==> src/rtl/seg_display_arbiter.sv <==
// Display owner arbitration between the clock and four services, plus the
// anode scan, BCD-to-7-segment decode and edit-digit blink for the shared display.
module seg_display_arbiter #(
    parameter int SCAN_DIV  = 65536,
    parameter int BLINK_DIV = 25000000
) (
    input  logic        clk_osc,
    input  logic        resetn,
    input  logic [3:0]  svc_sel,
    input  logic [3:0]  finish,
    input  logic [15:0] num_time,
    input  logic [15:0] num_s1,
    input  logic [15:0] num_s2,
    input  logic [15:0] num_s3,
    input  logic [15:0] num_s4,
    input  logic [3:0]  edit_sel,
    output logic [3:0]  anode,
    output logic [7:0]  seg,
    output logic [2:0]  owner,
    output logic [3:0]  svc_led
);
    localparam int SW = $clog2(SCAN_DIV + 1);
    localparam int BW = $clog2(BLINK_DIV + 1);

    typedef enum logic [2:0] {IDLE = 3'd0, OWN1 = 3'd1, OWN2 = 3'd2, OWN3 = 3'd3, OWN4 = 3'd4} state_t;

    state_t          state;
    logic [3:0]      s_meta, ss, done, done_base, own_code;
    logic [SW-1:0]   scan_cnt;
    logic [BW-1:0]   blink_cnt;
    logic [1:0]      idx;
    logic            phase;
    logic [15:0]     cur;
    logic [3:0]      digit;
    logic            blank;

    always_ff @(posedge clk_osc or negedge resetn) begin
        if (!resetn) begin
            s_meta <= '0;
            ss     <= '0;
        end else begin
            s_meta <= svc_sel;
            ss     <= s_meta;
        end
    end

    // own_code is the owner's switch code in svc_sel bit order; doubles as the LED.
    always_comb begin
        case (state)
            OWN1:    own_code = 4'b1000;
            OWN2:    own_code = 4'b0100;
            OWN3:    own_code = 4'b0010;
            OWN4:    own_code = 4'b0001;
            default: own_code = 4'b0000;
        endcase
    end

    assign svc_led   = own_code;
    assign owner     = state;
    assign done_base = (ss == 4'b0000) ? 4'b0000 : done;

    always_ff @(posedge clk_osc or negedge resetn) begin
        if (!resetn) begin
            state <= IDLE;
            done  <= '0;
        end else begin
            done <= done_base;
            case (state)
                IDLE: begin
                    if ((ss & done) == 4'b0000) begin
                        case (ss)
                            4'b1000: state <= OWN1;
                            4'b0100: state <= OWN2;
                            4'b0010: state <= OWN3;
                            4'b0001: state <= OWN4;
                            default: state <= IDLE;
                        endcase
                    end
                end
                default: begin
                    if ((finish & own_code) != 4'b0000) begin
                        state <= IDLE;
                        done  <= done_base | own_code;
                    end else if (ss != own_code) begin
                        state <= IDLE;
                    end
                end
            endcase
        end
    end

    // Scan and blink timers free-run; ownership changes never restart them.
    always_ff @(posedge clk_osc or negedge resetn) begin
        if (!resetn) begin
            scan_cnt  <= '0;
            idx       <= 2'd0;
            blink_cnt <= '0;
            phase     <= 1'b0;
        end else begin
            if (scan_cnt == SW'(SCAN_DIV - 1)) begin
                scan_cnt <= '0;
                idx      <= idx + 2'd1;
            end else begin
                scan_cnt <= scan_cnt + SW'(1);
            end
            if (blink_cnt == BW'(BLINK_DIV - 1)) begin
                blink_cnt <= '0;
                phase     <= ~phase;
            end else begin
                blink_cnt <= blink_cnt + BW'(1);
            end
        end
    end

    always_comb begin
        case (state)
            OWN1:    cur = num_s1;
            OWN2:    cur = num_s2;
            OWN3:    cur = num_s3;
            OWN4:    cur = num_s4;
            default: cur = num_time;
        endcase
        case (idx)
            2'd0:    digit = cur[3:0];
            2'd1:    digit = cur[7:4];
            2'd2:    digit = cur[11:8];
            default: digit = cur[15:12];
        endcase
        // Only the set-time / set-alarm services edit digits.
        blank = ((state == OWN1) || (state == OWN2)) && edit_sel[idx] && phase;
    end

    function automatic logic [7:0] decode(input logic [3:0] d);
        case (d)
            4'd0:    decode = 8'hC0;
            4'd1:    decode = 8'hF9;
            4'd2:    decode = 8'hA4;
            4'd3:    decode = 8'hB0;
            4'd4:    decode = 8'h99;
            4'd5:    decode = 8'h92;
            4'd6:    decode = 8'h82;
            4'd7:    decode = 8'hF8;
            4'd8:    decode = 8'h80;
            4'd9:    decode = 8'h90;
            default: decode = 8'hFF;
        endcase
    endfunction

    always_ff @(posedge clk_osc or negedge resetn) begin
        if (!resetn) begin
            anode <= 4'hF;
            seg   <= 8'hFF;
        end else begin
            anode <= blank ? 4'hF : ~(4'b0001 << idx);
            seg   <= decode(digit) & ((idx == 2'd2) ? 8'h7F : 8'hFF);
        end
    end
endmodule

==> config.mk <==
export PLATFORM = asap7
export DESIGN_NAME = seg_display_arbiter
export DESIGN_NICKNAME = d
export VERILOG_FILES = /design/src/rtl/seg_display_arbiter.sv
export SDC_FILE = /design/constraint.sdc
export NUM_CORES = 1
export LEC_CHECK = 0
export ABC_CLOCK_PERIOD_IN_PS = 765
export BUFFER_PORTS_ARGS = -buffer_cell BUFx4_ASAP7_75t_R
export CAP_MARGIN = 0
export CORE_ASPECT_RATIO = 2
export CORE_MARGIN = 2.5
export CORE_UTILIZATION = 29
export CORNER = TC
export CTS_CLUSTER_SIZE = 28
export DETAILED_ROUTE_END_ITERATION = 10
export PLACE_DENSITY = 0.48
export SYNTH_ARGS = -nofsm -noshare
export SYNTH_HDL_FRONTEND = slang
export SYNTH_SLANG_ARGS = --single-unit
==> constraint.sdc <==
# times in ps, capacitances in fF
create_clock -name clk_osc -period 765 [get_ports clk_osc]
set_clock_uncertainty 20 [all_clocks]
set_input_delay 76.5 -clock clk_osc [delete_from_list [all_inputs] [get_ports clk_osc]]
set_output_delay 76.5 -clock clk_osc [all_outputs]
set_load 1 [all_outputs]
* Word level (Yosys, flattened, before mapping)
Memory sizes are Yosys's and may differ from the RTL's.
Index checks and enable logic that the tools add are counted.
** Word-level totals
- Bits in registers :: 72
- Bits in read-only memories :: 112
- Input bits :: 94
- Output and inout bits :: 19
- Logic and storage cells :: 63
- Memories kept :: 1
** Memories
- (name not given) :: depth 16, width 7, read ports 1, clocked after Yosys merged registers in 0, write ports 0, RTL line 134 : case (d)
** Cells by class
- $add $sub $neg :: 3
- $lt $le $gt $ge :: 1
- Equal/unequal tests :: 14
- Shift operators :: 1
- Mux-type cells :: 17
- Bitwise operators :: 6
- Reduce and logical (&&, ||, !) cells :: 10
** Operator list (count)
- 16-bit one-hot mux with 4 select lines :: 1
- 25-bit by 1-bit adder with 25-bit output, second input constant :: 1
- 25-bit == test, second input constant :: 1
- 25-bit two-way mux :: 1
- 17-bit by 1-bit adder with 17-bit output, second input constant :: 1
- 17-bit by 16-bit == test with 1-bit output, second input constant :: 1
- 17-bit two-way mux :: 1
- 4-bit two-way mux :: 4
- 4-bit one-hot mux with 4 select lines :: 1
- 3-bit two-way mux :: 4
- 3-bit one-hot mux with 4 select lines :: 1
- 4-bit one-hot mux with 3 select lines :: 1
- 4-bit bitwise AND :: 2
- 8-bit bitwise AND :: 1
- 4-bit zero test :: 2
- 8-bit two-way mux :: 1
- 3-bit by 2-bit == test with 1-bit output, second input constant :: 2
- 4-bit by 1-bit == test with 1-bit output, second input constant :: 1
- 4-bit by 2-bit == test with 1-bit output, second input constant :: 1
- 4-bit by 3-bit == test with 1-bit output, second input constant :: 1
- 4-bit == test, second input constant :: 1
- 4-bit inequality test :: 1
- 4-bit inverter :: 1
- 4-bit bitwise OR :: 1
- 18 further kinds :: 19

* Longest topological paths before layout
Gate-level depths: netlist of the first run.
- Depth in word-level cells :: 6
- Gate-level depth with buffers :: 11
- Mapped depth without buffers :: 8

* Worst setup path before layout of the first run
OpenSTA, ideal clock, no wires.
- Path type :: register to register
- Start :: reg blink_cnt[0]
- End :: reg blink_cnt[22]
- Setup time :: 27.9 ps
- Arrival :: 408.2 ps
- Data required time :: 717.1 ps
- Path slack :: 308.9 ps
- Cell stages (with the launch flop) :: 9
- Path buffers :: 0
- Clock period less this slack :: 456.1 ps
- Cells stage by stage :: DFFASRHQNx1 OR5x1 OR3x1 OR5x1 OR4x1 OR3x1 OR2x2 OR3x1 OAI21x1
** On the way
- Longest elaborated chain between the ends :: 2
- Elaborated cells between the ends (all ways) :: 3
- Those cells by class :: 1 x add/sub; 1 x eq/ne; 1 x mux
** Ends and longest elaborated chain
- start, declared :: RTL line 30 : logic [BW-1:0] blink_cnt;
- start signal, assigned :: RTL line 110 : blink_cnt <= blink_cnt + BW'(1);
- 25-bit by 1-bit adder with 25-bit output / 25-bit == test (equally long branches) :: RTL line 110, 106
- 25-bit two-way mux * :: RTL line 106 : if (blink_cnt == BW'(BLINK_DIV - 1)) begin
Every way passes the cells marked *; elsewhere a longest branch is shown, timed or not.
A chain may end at the register's enable or synchronous reset.

* Worst setup path after layout of the first run
- Start :: reg state[0] (netlist: owner[0])
- End :: reg seg[3]
** On the way
- Longest elaborated chain between the ends :: 5
- Elaborated cells between the ends (all ways) :: 8
- Those cells by class :: 4 x eq/ne; 2 x mux; 1 x bitwise; 1 x memory
** Ends and longest elaborated chain
- start, declared :: RTL line 27 : state_t state;
- start signal, assigned :: RTL line 64 : state <= IDLE;
- start signal, assigned :: RTL line 72 : 4'b1000: state <= OWN1;
- start signal, assigned :: RTL line 73 : 4'b0100: state <= OWN2;
- 3-bit == test, or another cell as far along :: RTL line 116 : case (state)
- 16-bit one-hot mux with 4 select lines * :: RTL line 116
- 4-bit one-hot mux with 3 select lines * :: RTL line 123 : case (idx)
- memory 16 x 7 bit *
- 8-bit bitwise AND * :: RTL line 155 : seg <= decode(digit) & ((idx == 2'd2) ? 8'h7F : 8'hFF);
- end signal, assigned :: RTL line 155
- end, declared :: RTL line 18 : output logic [7:0] seg,
Marks and branches as above.

==> flow_metrics.py, run 1 <==
metrics = {
    "status": {
        "status": "finished, final reports clean",
    },
    "timing": {
        "rsz0062_at_grt": "false",
        "worst_pin_slew_ps": 205,
        "period_share": 0.689,
        "finalHoldViolations": 0,
        "setup_violations": 0,
        "final_max_slew_viol_count": 0,
        "fmax_mhz": 1900,
        "min_period_ps": 527,
        "relSlewSlack": 0.359,
        "fin_tns_setup_ps": 0,
    },
    "synthesis": {
        "ys_types": 29,
        "async_reset_ff_frac": 1.00,
        "yosysSeqAreaShare": 0.458,
        "synth_cells": 410,
        "ys_top_cells_by_area": "DFFASRHQNx1 (46%), AND2x2 (7.1%), XOR2x2 (5.7%)",
        "ys.flop_type": "DFFASRHQNx1",
        "netlist_area_sq_um": 59.5,
        "synth_top_area_cell": "DFFASRHQNx1",
        "ys_ff_latch": 72,
        "synth_common_cells": "DFFASRHQNx1 (72), AND2x2 (48), INVx1 (46)",
        "synth_top_area_share": 0.458,
        "syn_avg_cell_area_sq_um": 0.145,
        "ys_warn_count": 1,
        "synth.most_common_cell": "DFFASRHQNx1",
    },
    "pwr": {
        "report.power.total_mw": 0.390,
        "p_leak_nw": 61.4,
        "p_per_area_nw_per_um2": 4910,
        "peakVddDrop_uv": 1760,
    },
    "global_route": {
        "m4_usage": 0.0319,
        "m3_usage": 0.104,
        "grt_use_m2": 0.104,
        "grt_overflow": 0,
        "grt_pass1_wl_mm": 2.54,
        "track_usage": 0.0547,
        "grt_pass1_vias": 4407,
        "grt_max_degree": 73,
        "grt.busiest_layer": "M3",
    },
    "setup_path": {
        "r2r_end": "seg[3]",
        "cp_max_fo": 30,
        "reg2regPathDepth": 9,
        "r2r-start": "owner[0]",
        "critPathBufInv": 2,
        "startpoint_type": "register",
        "critical_path_class": "register to register",
        "critical_path_arrival_ps": 568,
        "critPathRequiredTime_ps": 806,
        "worst_setup_path_end_kind": "register",
        "max_stage_delay_ps": 88,
        "reg2reg_slack_ps": 238,
        "worstPathCellList": "BUFx3 > INVx1 > AND2x2 > AO32x1 > OA31x2 > OR4x1 > OR4x1 > AND2x2 > OR3x1",
        "crit_slowest_cell": "INVx1",
        "cpLargestDelayFamily": "simple AND/OR/NAND/NOR gates",
    },
    "min_path": {
        "min_to": "s_meta[1]",
        "whs_path_depth": 2,
        "hp-class": "input port to register",
        "hp-start": "svc_sel[1]",
    },
    "floorplanning": {
        "fp-row-count": 74,
        "die_y_um": 25.3,
        "core_area_sq_um": 201,
        "die-width_um": 15.1,
        "dieArea_sq_um": 382,
        "ioPinCount": 113,
        "start_util": 0.297,
    },
    "place": {
        "io_buffers": 112,
        "dp_hpwl_mm": 1.41,
        "gp_congestion": 0.549,
        "placed_cells": 724,
    },
    "cts": {
        "numCtsBuffers": 9,
        "htreeDepth": 3,
        "cts_tree": "built",
        "cts_setup_buffers": 0,
        "clockBufferDepth": 2,
        "clock_latency_ps": 67,
        "ctsResizeCount": 0,
        "path_clk_slew_ps": 25,
        "clock-root-buffer": "BUFx4",
        "cts.sinks": 72,
    },
    "cells_and_area": {
        "area_growth_pct": 33.3,
        "fill_cells": 1050,
        "register_area_sq_um": 27.3,
        "finalNetCount": 685,
        "multi_input_area_sq_um": 28.8,
        "num_antenna_cells": 0,
        "post-route-util": 0.395,
        "final_cells": 744,
        "drive_gt1_frac": 0.416,
    },
    "detailed_routing": {
        "wl_per_cell_um": 2.37,
        "antenna_left": 0,
        "routed_wl_mm": 1.76,
        "via_per_inst": 6.23,
        "drt-initial-drc-count": 136,
        "vias": 4637,
        "drcViolationCount": 0,
        "drtPass1Iterations": 4,
    },
    "run": {
        "drv_cap": 0,
    },
}
report_power, final:
group / total, mW / switching (mW) / internal, mW
clock network: 0.0841 / 0.0416 / 0.0425
registers: 0.101 / 0.00765 / 0.0936
logic: 0.205 / 0.0992 / 0.105
total: 0.390 / 0.148 / 0.242
layout by cell type, fill, tap and decap left out, types with 2 or more instances in the layout:
| master | netlist | routed |
|---|---|---|
| BUFx4 | 0 | 121 |
| INVx1 | 46 | 46 |
| INVx3 | 0 | 2 |
| AO22x1 | 4 | 4 |
| OR5x1 | 7 | 7 |
| BUFx8 | 0 | 2 |
| AND2x2 | 48 | 48 |
| OR3x1 | 21 | 21 |
| AO32x1 | 17 | 17 |
| XNOR2x2 | 8 | 8 |
| AND3x1 | 32 | 32 |
| BUFx10 | 0 | 2 |
| TIEHIx1 | 1 | 72 |
| OAI21x1 | 16 | 16 |
| NOR2x1 | 7 | 7 |
| NAND2x1 | 11 | 11 |
| OA31x2 | 2 | 2 |
| OR4x1 | 7 | 7 |
| AO33x2 | 4 | 4 |
| OA21x2 | 9 | 9 |
| OA211x2 | 11 | 11 |
| AOI21x1 | 4 | 4 |
| AO21x1 | 28 | 28 |
| OA22x2 | 3 | 3 |
| BUFx2 | 16 | 4 |
| XOR2x2 | 21 | 21 |
| AND4x1 | 3 | 3 |
| DFFASRHQNx1 | 72 | 72 |
| OR2x2 | 7 | 7 |
registers in the layout, indices dropped and copies added, names as in the netlist:
name	cells
ss	4
blink_cnt	25
owner	3
s_meta	4
seg	8
phase	1
done	4
scan_cnt	17
idx	2
anode	4
cells by family after synthesis:
kind of cell	after synthesis	synth area share
AND/OR/NAND/NOR	144	0.219
AO/OA/AOI/OAI	99	0.187
flip-flops	72	0.458
buffers and inverters	65	0.0573
XOR/XNOR	29	0.0781
other	1	0.000735
repair_timing:
| action | CTS | global route |
|---|---|---|
| endpoints found under the setup margin | 0 | 0 |
| hold buffers | 4 | 0 |
| hold endpoints to repair | 4 | 0 |
per-stage QoR:
step                cell area, sq um  hold WS (ps)  setup slack, ps
floorplan                       62.7          26.6              309
global placement                77.1          27.1              251
detailed placement              77.1          27.1              245
CTS                             79.4          10.4              240
global route                    79.4          6.93              221
finish                          79.4          13.5              238
worst max-delay path by stage:
stage	cells after the start	to	slack [ps]	startpoint
finish	9	seg[3]	238	owner[0]
global route	9	seg[3]	221	owner[0]
CTS	9	seg[3]	240	owner[0]
detailed placement	9	seg[3]	245	owner[0]
global placement	9	seg[3]	251	owner[0]
floorplan	8	blink_cnt[22]	309	blink_cnt[0]
final cells by class:
type                    count  share of cell area
multi-input cells         272               0.363
flip-flops and latches     72               0.344
repair buffers            117               0.149
well taps                 148              0.0544
tie cells                  72              0.0397
inverters                  47              0.0261
clock buffers              13              0.0211
clock inverters             3             0.00312
routing by layer:
metal  vias up  routed length [um]
M1        1720                   -
M2        2584                 623
M3         265                 819
M4          68                 213
M5           0                 108
M6           0                   0
M7           -                   0
Power figures use the tool's default switching activity.
==> run 2: changes to the inputs <==
--- a/config.mk
+++ b/config.mk
@@ -5,7 +5,8 @@
 export SDC_FILE = /design/constraint.sdc
 export NUM_CORES = 1
 export LEC_CHECK = 0
-export ABC_CLOCK_PERIOD_IN_PS = 765
+export ABC_AREA = 1
+export ABC_CLOCK_PERIOD_IN_PS = 540
 export BUFFER_PORTS_ARGS = -buffer_cell BUFx4_ASAP7_75t_R
 export CAP_MARGIN = 0
 export CORE_ASPECT_RATIO = 2
@@ -14,7 +15,7 @@
 export CORNER = TC
 export CTS_CLUSTER_SIZE = 28
 export DETAILED_ROUTE_END_ITERATION = 10
-export PLACE_DENSITY = 0.48
+export PLACE_DENSITY = 0.47
 export SYNTH_ARGS = -nofsm -noshare
 export SYNTH_HDL_FRONTEND = slang
 export SYNTH_SLANG_ARGS = --single-unit
==> constraint.sdc (replaced) <==
# times in ps, capacitances in fF
create_clock -name clk_osc -period 540 [get_ports clk_osc]
set_clock_uncertainty 20 [all_clocks]
set_input_delay 54 -clock clk_osc [delete_from_list [all_inputs] [get_ports clk_osc]]
set_output_delay 54 -clock clk_osc [all_outputs]
set_load 1 [all_outputs]
==> run 2 against run 1 <==
Effect of this change: combinational power rose by 36%; clock-buffer cell count decreased by 1; area after synthesis rose by 27%; sequential power grew 39%; critical path type unchanged; critical endpoint is now seg[1].
==> flow_metrics.py, run 2 <==
metrics = {
    "place": {
        "dpl_worst_slack_ps": 80.2,
        "dp_hpwl_mm": 1.62,
        "gp_congestion": 0.563,
        "io_buffers": 112,
        "placed_area_sq_um": 93.6,
    },
    "cells_and_area": {
        "drive_gt1_frac": 0.279,
        "final_cell_mix": "BUFx4 (112), INVx1 (93), DFFASRHQNx1 (72), TIEHIx1 (72), NOR2x1 (70)",
        "largest_register_ffs": 25,
        "design_area_sq_um": 96.5,
        "post-route-util": 0.378,
        "reg.largest.list": "blink_cnt: 25 flops, scan_cnt: 17 flops, seg: 8 flops",
        "top_register": "blink_cnt",
        "area_growth_pct": 27.4,
        "finalNetCount": 849,
        "mostFrequentLayoutCell": "BUFx4",
        "fill_cells": 1312,
        "num_antenna_cells": 0,
    },
    "setup_path": {
        "critical_path_class": "register to register",
        "r2r-start": "owner[0]",
        "critPathRequiredTime_ps": 556,
        "worstPathCellList": "BUFx3 > NOR2x2 > NAND2x1 > NOR2x1 > NOR2x1 > AOI21x1 > NOR2x1 > NAND3x2 > NOR2x2 > OR2x2 > NAND2x2",
        "crit_path_start": "owner[0]",
        "worst_setup_path_end_kind": "register",
        "critical_path_arrival_ps": 473,
        "crit_slowest_cell": "DFFASRHQNx1",
        "startpoint_type": "register",
        "cp_max_fo": 14,
        "max_stage_delay_ps": 98,
        "crit_top_cell": "NOR2x1",
    },
    "detailed_routing": {
        "vias": 5343,
        "routed.top_layer": "M5",
        "routed_wl_mm": 1.97,
        "antenna_left": 0,
        "wl_per_cell_um": 2.13,
        "wl_m2_um": 746,
        "drtPass1Iterations": 3,
        "route.m3.wl_um": 903,
        "drcViolationCount": 0,
        "wl_m4_um": 234,
        "drt-initial-drc-count": 72,
        "via_per_inst": 5.78,
    },
    "floorplanning": {
        "core_area_sq_um": 255,
        "fp-row-count": 83,
        "start_util": 0.297,
        "die_y_um": 27.9,
        "die-width_um": 16.4,
        "dieArea_sq_um": 458,
        "ioPinCount": 113,
    },
    "synthesis": {
        "yosysSeqAreaShare": 0.360,
        "ys_ff_latch": 72,
        "synth_top_area_share": 0.360,
        "ys_top_cells_by_area": "DFFASRHQNx1 (36%), NOR2x1 (8.1%), NAND2x1 (7.3%)",
        "synth_comb_area_leader": "simple AND/OR/NAND/NOR gates",
        "netlist_area_sq_um": 75.8,
        "syn_avg_cell_area_sq_um": 0.134,
        "synth_xor_area_frac": 0.0487,
        "synthAdderAreaFrac": 0,
        "synth_common_cells": "INVx1 (93), DFFASRHQNx1 (72), NOR2x1 (70)",
        "synth_cells": 565,
        "synthSimpleGateAreaFrac": 0.331,
        "synth_top_area_cell": "DFFASRHQNx1",
        "async_reset_ff_frac": 1.00,
        "synth.most_common_cell": "INVx1",
        "ys_types": 35,
        "ys_warn_count": 1,
        "synth_compound_area_frac": 0.173,
        "ys.flop_type": "DFFASRHQNx1",
    },
    "cts": {
        "cts.sinks": 72,
        "clock_latency_ps": 55,
        "ctsResizeCount": 0,
        "clock-root-buffer": "BUFx8",
        "numCtsBuffers": 9,
        "path_clk_slew_ps": 16,
        "clockBufferDepth": 2,
        "cts_tree": "built",
        "htreeDepth": 3,
    },
    "timing": {
        "min_period_ps": 457,
        "hold_ws_ps": 4.11,
        "rsz0062_at_grt": "false",
        "period_share": 0.846,
        "setup_violations": 0,
        "fin_tns_setup_ps": 0,
        "final_max_slew_viol_count": 0,
        "relSlewSlack": 0.293,
        "finalHoldViolations": 0,
        "fmax_mhz": 2190,
        "worst_slack_ps": 83.2,
        "worst_pin_slew_ps": 226,
    },
    "global_route": {
        "grt_overflow": 0,
        "grt_pass1_vias": 5267,
        "grt_max_degree": 73,
        "grt_pass1_wl_mm": 2.98,
        "track_usage": 0.0533,
    },
    "pwr": {
        "p_leak_nw": 73.2,
        "p_per_area_nw_per_um2": 5810,
        "peakVddDrop_uv": 1660,
    },
    "run": {
        "drv_cap": 0,
    },
    "min_path": {
        "hp-start": "svc_sel[3]",
        "hp-class": "input port to register",
    },
    "status": {
        "status": "finished, final reports clean",
    },
}
==> run 2: cell count changes in the layout (fill, tap and decap cells not counted), sizes merged, moves of 11 or more <==
| cell | change |
|---|---|
| AO32 | -13 |
| AOI21 | +17 |
| AO21 | -22 |
| NOR3 | +13 |
| AND2 | -34 |
| OAI21 | +25 |
| NOR2 | +70 |
| INV | +55 |
| AO22 | +11 |
| AND4 | +14 |
| NAND2 | +59 |
| AND3 | -19 |
| OA211 | -11 |
| NAND3 | +21 |
==> run 2: stage by stage <==
stage,power (mW),cells
final,0.561,925
after global routing,0.587,925
after CTS,0.569,925
after detailed placement,0.424,903
after global placement,0.422,903
after floorplan,0.369,636
==> run 2: cell families (layout without fill, tap and decap cells) <==
| kind of cell | Yosys count | count (layout) |
|---|---|---|
| other | 1 | 72 |
| XOR/XNOR | 23 | 23 |
| AND/OR/NAND/NOR | 242 | 242 |
| buffers and inverters | 117 | 240 |
| AO/OA/AOI/OAI | 110 | 110 |
| flip-flops | 72 | 72 |
==> run 2: worst max-delay path: cells and delay by family, from the launching register on <==
kind                   cells  cell delay (ps)
AND/OR/NAND/NOR            9              256
flip-flops                 1               98
buffers and inverters      1               43
AO/OA/AOI/OAI              1               15
==> run 2: final cells by class <==
cell class,count,area [sq um],share of cell area
clock buffer,12,2.13,0.0220
clock inverter,3,0.292,0.00302
inverter,102,4.62,0.0479
multi-input combinational,375,41.9,0.434
sequential,72,27.3,0.283
tap,166,4.84,0.0501
tie,72,3.15,0.0326
timing repair buffer,123,12.3,0.127
==> run 2: report_power, final <==
group / switching, mW / leakage, nW / internal, mW
sequential: 0.00938 / 11.5 / 0.130
clock: 0.0626 / 3.29 / 0.0798
combinational: 0.170 / 58.4 / 0.109
total: 0.242 / 73.2 / 0.319
==> run 2: worst paths after layout <==
kind | end | slack (ps) | cells past startpoint
setup / recovery | seg[1] | 83 | 11
hold / removal | s_meta[3] | 4 | 2
setup reg to reg | seg[1] | 83 | 11
hold reg to reg | ss[1] | 26 | 1
max in group asynchronous | seg[0] | 392 | 1
min in group asynchronous | scan_cnt[13] | 7 | 1
==> run 2: repair_timing <==
| action | 4_1_cts | 5_1_grt |
|---|---|---|
| hold buffers | 7 | 0 |
| endpoints found under the hold margin | 4 | 0 |
| setup buffers | 0 | 0 |
| setup endpoints to repair | 0 | 0 |
==> run 2: per-layer routing <==
layer  up-vias  track usage
M7           -            0
M3         230        0.102
M1        2132            -
M4          51       0.0321
M5           0       0.0221
M6           0            0
M2        2930        0.106
==> run 3: changes to the inputs <==
--- a/config.mk
+++ b/config.mk
@@ -5,8 +5,8 @@
 export SDC_FILE = /design/constraint.sdc
 export NUM_CORES = 1
 export LEC_CHECK = 0
-export ABC_AREA = 1
-export ABC_CLOCK_PERIOD_IN_PS = 540
+export ABC_AREA = 0
+export ABC_CLOCK_PERIOD_IN_PS = 390
 export BUFFER_PORTS_ARGS = -buffer_cell BUFx4_ASAP7_75t_R
 export CAP_MARGIN = 0
 export CORE_ASPECT_RATIO = 2
@@ -15,7 +15,7 @@
 export CORNER = TC
 export CTS_CLUSTER_SIZE = 28
 export DETAILED_ROUTE_END_ITERATION = 10
-export PLACE_DENSITY = 0.47
+export PLACE_DENSITY = 0.5
 export SYNTH_ARGS = -nofsm -noshare
 export SYNTH_HDL_FRONTEND = slang
 export SYNTH_SLANG_ARGS = --single-unit
==> constraint.sdc (replaced) <==
# times in ps, capacitances in fF
create_clock -name clk_osc -period 390 [get_ports clk_osc]
set_clock_uncertainty 20 [all_clocks]
set_input_delay 39 -clock clk_osc [delete_from_list [all_inputs] [get_ports clk_osc]]
set_output_delay 39 -clock clk_osc [all_outputs]
set_load 1 [all_outputs]
==> run 3 against run 2 <==
Effect of this change: the flow now finishes with violations (negative setup slack); clock-buffer cell count is the same; sequential power grew 40%; highest routed layer unchanged; combinational power grew 74%; total power grew 50%.
==> flow_metrics.py, run 3 (same netlist as run 1, synthesis figures left out) <==
metrics = {
    "place": {
        "dp_hpwl_mm": 1.44,
        "dpl_worst_slack_ps": -11.4,
        "placed_area_sq_um": 81.1,
        "io_buffers": 112,
        "placed_cells": 766,
        "gp_congestion": 0.524,
    },
    "status": {
        "violations": "negative setup slack",
        "status": "finished, violations left",
    },
    "floorplanning": {
        "die-width_um": 15.1,
        "die_y_um": 25.3,
        "start_util": 0.297,
        "fp-row-count": 74,
        "ioPinCount": 113,
        "core_area_sq_um": 201,
        "dieArea_sq_um": 382,
    },
    "cts": {
        "htreeDepth": 3,
        "clock-root-buffer": "BUFx4",
        "clockBufferDepth": 2,
        "numCtsBuffers": 9,
        "path_clk_slew_ps": 24,
        "clock_latency_ps": 66,
        "cts_tree": "built",
        "cts.sinks": 72,
    },
    "cells_and_area": {
        "reg.largest.list": "blink_cnt: 25 flops, scan_cnt: 17 flops, seg: 8 flops",
        "drive_gt1_frac": 0.497,
        "fill_cells": 1050,
        "post-route-util": 0.434,
        "num_antenna_cells": 0,
        "top_register": "blink_cnt",
        "finalNetCount": 774,
        "mostFrequentLayoutCell": "BUFx4",
        "final_cells": 832,
        "area_growth_pct": 46.4,
        "design_area_sq_um": 87.2,
        "multi_input_area_sq_um": 29.1,
        "register_area_sq_um": 27.3,
        "final_cell_mix": "BUFx4 (121), DFFASRHQNx1 (72), TIEHIx1 (72)",
        "largest_register_ffs": 25,
    },
    "detailed_routing": {
        "wl_per_cell_um": 2.19,
        "routed_wl_mm": 1.82,
        "drtPass1Iterations": 4,
        "via_per_inst": 5.98,
        "drcViolationCount": 0,
        "vias": 4975,
        "antenna_left": 0,
        "drt-initial-drc-count": 128,
    },
    "global_route": {
        "track_usage": 0.0563,
        "grt_pass1_wl_mm": 2.67,
        "grt_max_degree": 44,
        "grt_pass1_vias": 4673,
        "grt_overflow": 0,
    },
    "setup_path": {
        "cp_max_fo": 7,
        "startpoint_type": "register",
        "endpoint": "seg[3]",
        "r2r_end": "seg[3]",
        "reg2reg_slack_ps": -1,
        "critical_path_class": "register to register",
        "r2r-start": "owner[0]",
        "critPathRequiredTime_ps": 431,
        "critical_path_arrival_ps": 432,
        "crit_path_start": "owner[0]",
        "reg2regPathDepth": 9,
        "worst_setup_path_end_kind": "register",
    },
    "pwr": {
        "p_switching_mw": 0.311,
        "clockPowerShare": 0.187,
        "p_int_mw": 0.528,
        "peakVddDrop_uv": 3580,
        "p_leak_nw": 76.1,
        "p_per_area_nw_per_um2": 9630,
        "seqPwrFrac": 0.234,
        "combPwrFrac": 0.579,
        "swShare": 0.370,
    },
    "timing": {
        "rsz0062_at_grt": "true",
        "relSlewSlack": 0.461,
        "min_period_ps": 391,
        "worst_slack_ps": -1.06,
        "finalHoldViolations": 0,
        "final_max_slew_viol_count": 0,
        "setup_violations": 1,
        "worst_pin_slew_ps": 173,
        "fmax_mhz": 2560,
        "period_share": 1.00,
    },
    "run": {
        "drv_cap": 0,
    },
    "min_path": {
        "hp-class": "input port to register",
    },
}
run 3: worst min path at each step:
stage / from / endpoint / depth (start not counted)
floorplan: resetn / anode[0] / 0
global placement: s_meta[3] / ss[3] / 1
detailed placement: s_meta[3] / ss[3] / 1
CTS: resetn / owner[2] / 3
global route: svc_sel[1] / s_meta[1] / 4
finish: svc_sel[1] / s_meta[1] / 4
run 3: repair_timing:
action                                  CTS  global route
endpoints found under the hold margin    63             7
pin swaps                                 7            13
endpoints found under the setup margin   10             9
setup buffers                             6            14
hold buffers                             27             1
gates resized for setup                   4             4
gates cloned                              2             1
run 3: cell type report:
type / instances / area share
clock buffer: 12 / 0.0176
clock inverter: 3 / 0.00301
inverter: 47 / 0.0244
multi-input combinational: 273 / 0.334
sequential: 72 / 0.313
tap: 148 / 0.0495
tie: 72 / 0.0361
timing repair buffer: 205 / 0.222
run 3: power by group through the flow:
stage | Sequential [mW] | Clock, mW | Combinational [mW]
finish | 0.196 | 0.157 | 0.486
global route | 0.198 | 0.168 | 0.508
CTS | 0.197 | 0.161 | 0.480
detailed placement | 0.201 | 0 | 0.456
global placement | 0.201 | 0 | 0.455
floorplan | 0.196 | 0 | 0.326
run 3: metal layers:
metal | wire length, um | share of wire | GRT usage | vias to the layer above
M1 | - | - | - | 1899
M2 | 609 | 0.33 | 0.103 | 2756
M3 | 931 | 0.51 | 0.119 | 265
M4 | 196 | 0.11 | 0.0282 | 55
M5 | 83 | 0.046 | 0.0223 | 0
M6 | 0 | 0 | 0 | 0
M7 | 0 | 0 | 0 | -
run 3: worst max-delay path, cell delays in order (launching register included):
cell and delay [ps]:
DFFASRHQNx1 74, BUFx6f 30, AND2x4 22, BUFx3 24, AO33x2 43, AO21x1 27
AO22x1 35, OR4x1 52, AND2x2 30, OR3x1 28
run 3: metrics by stage:
step | total power, mW | setup TNS (ps) | hold WS [ps]
2_1_floorplan | 0.522 | -173 | -7.67
3_3_place_gp | 0.655 | -35.8 | 27.4
3_5_place_dp | 0.657 | -53.0 | 27.5
4_1_cts | 0.838 | -0.131 | 1.42
5_1_grt | 0.874 | -19.9 | 4.33
6_report | 0.839 | -1.06 | 10.2
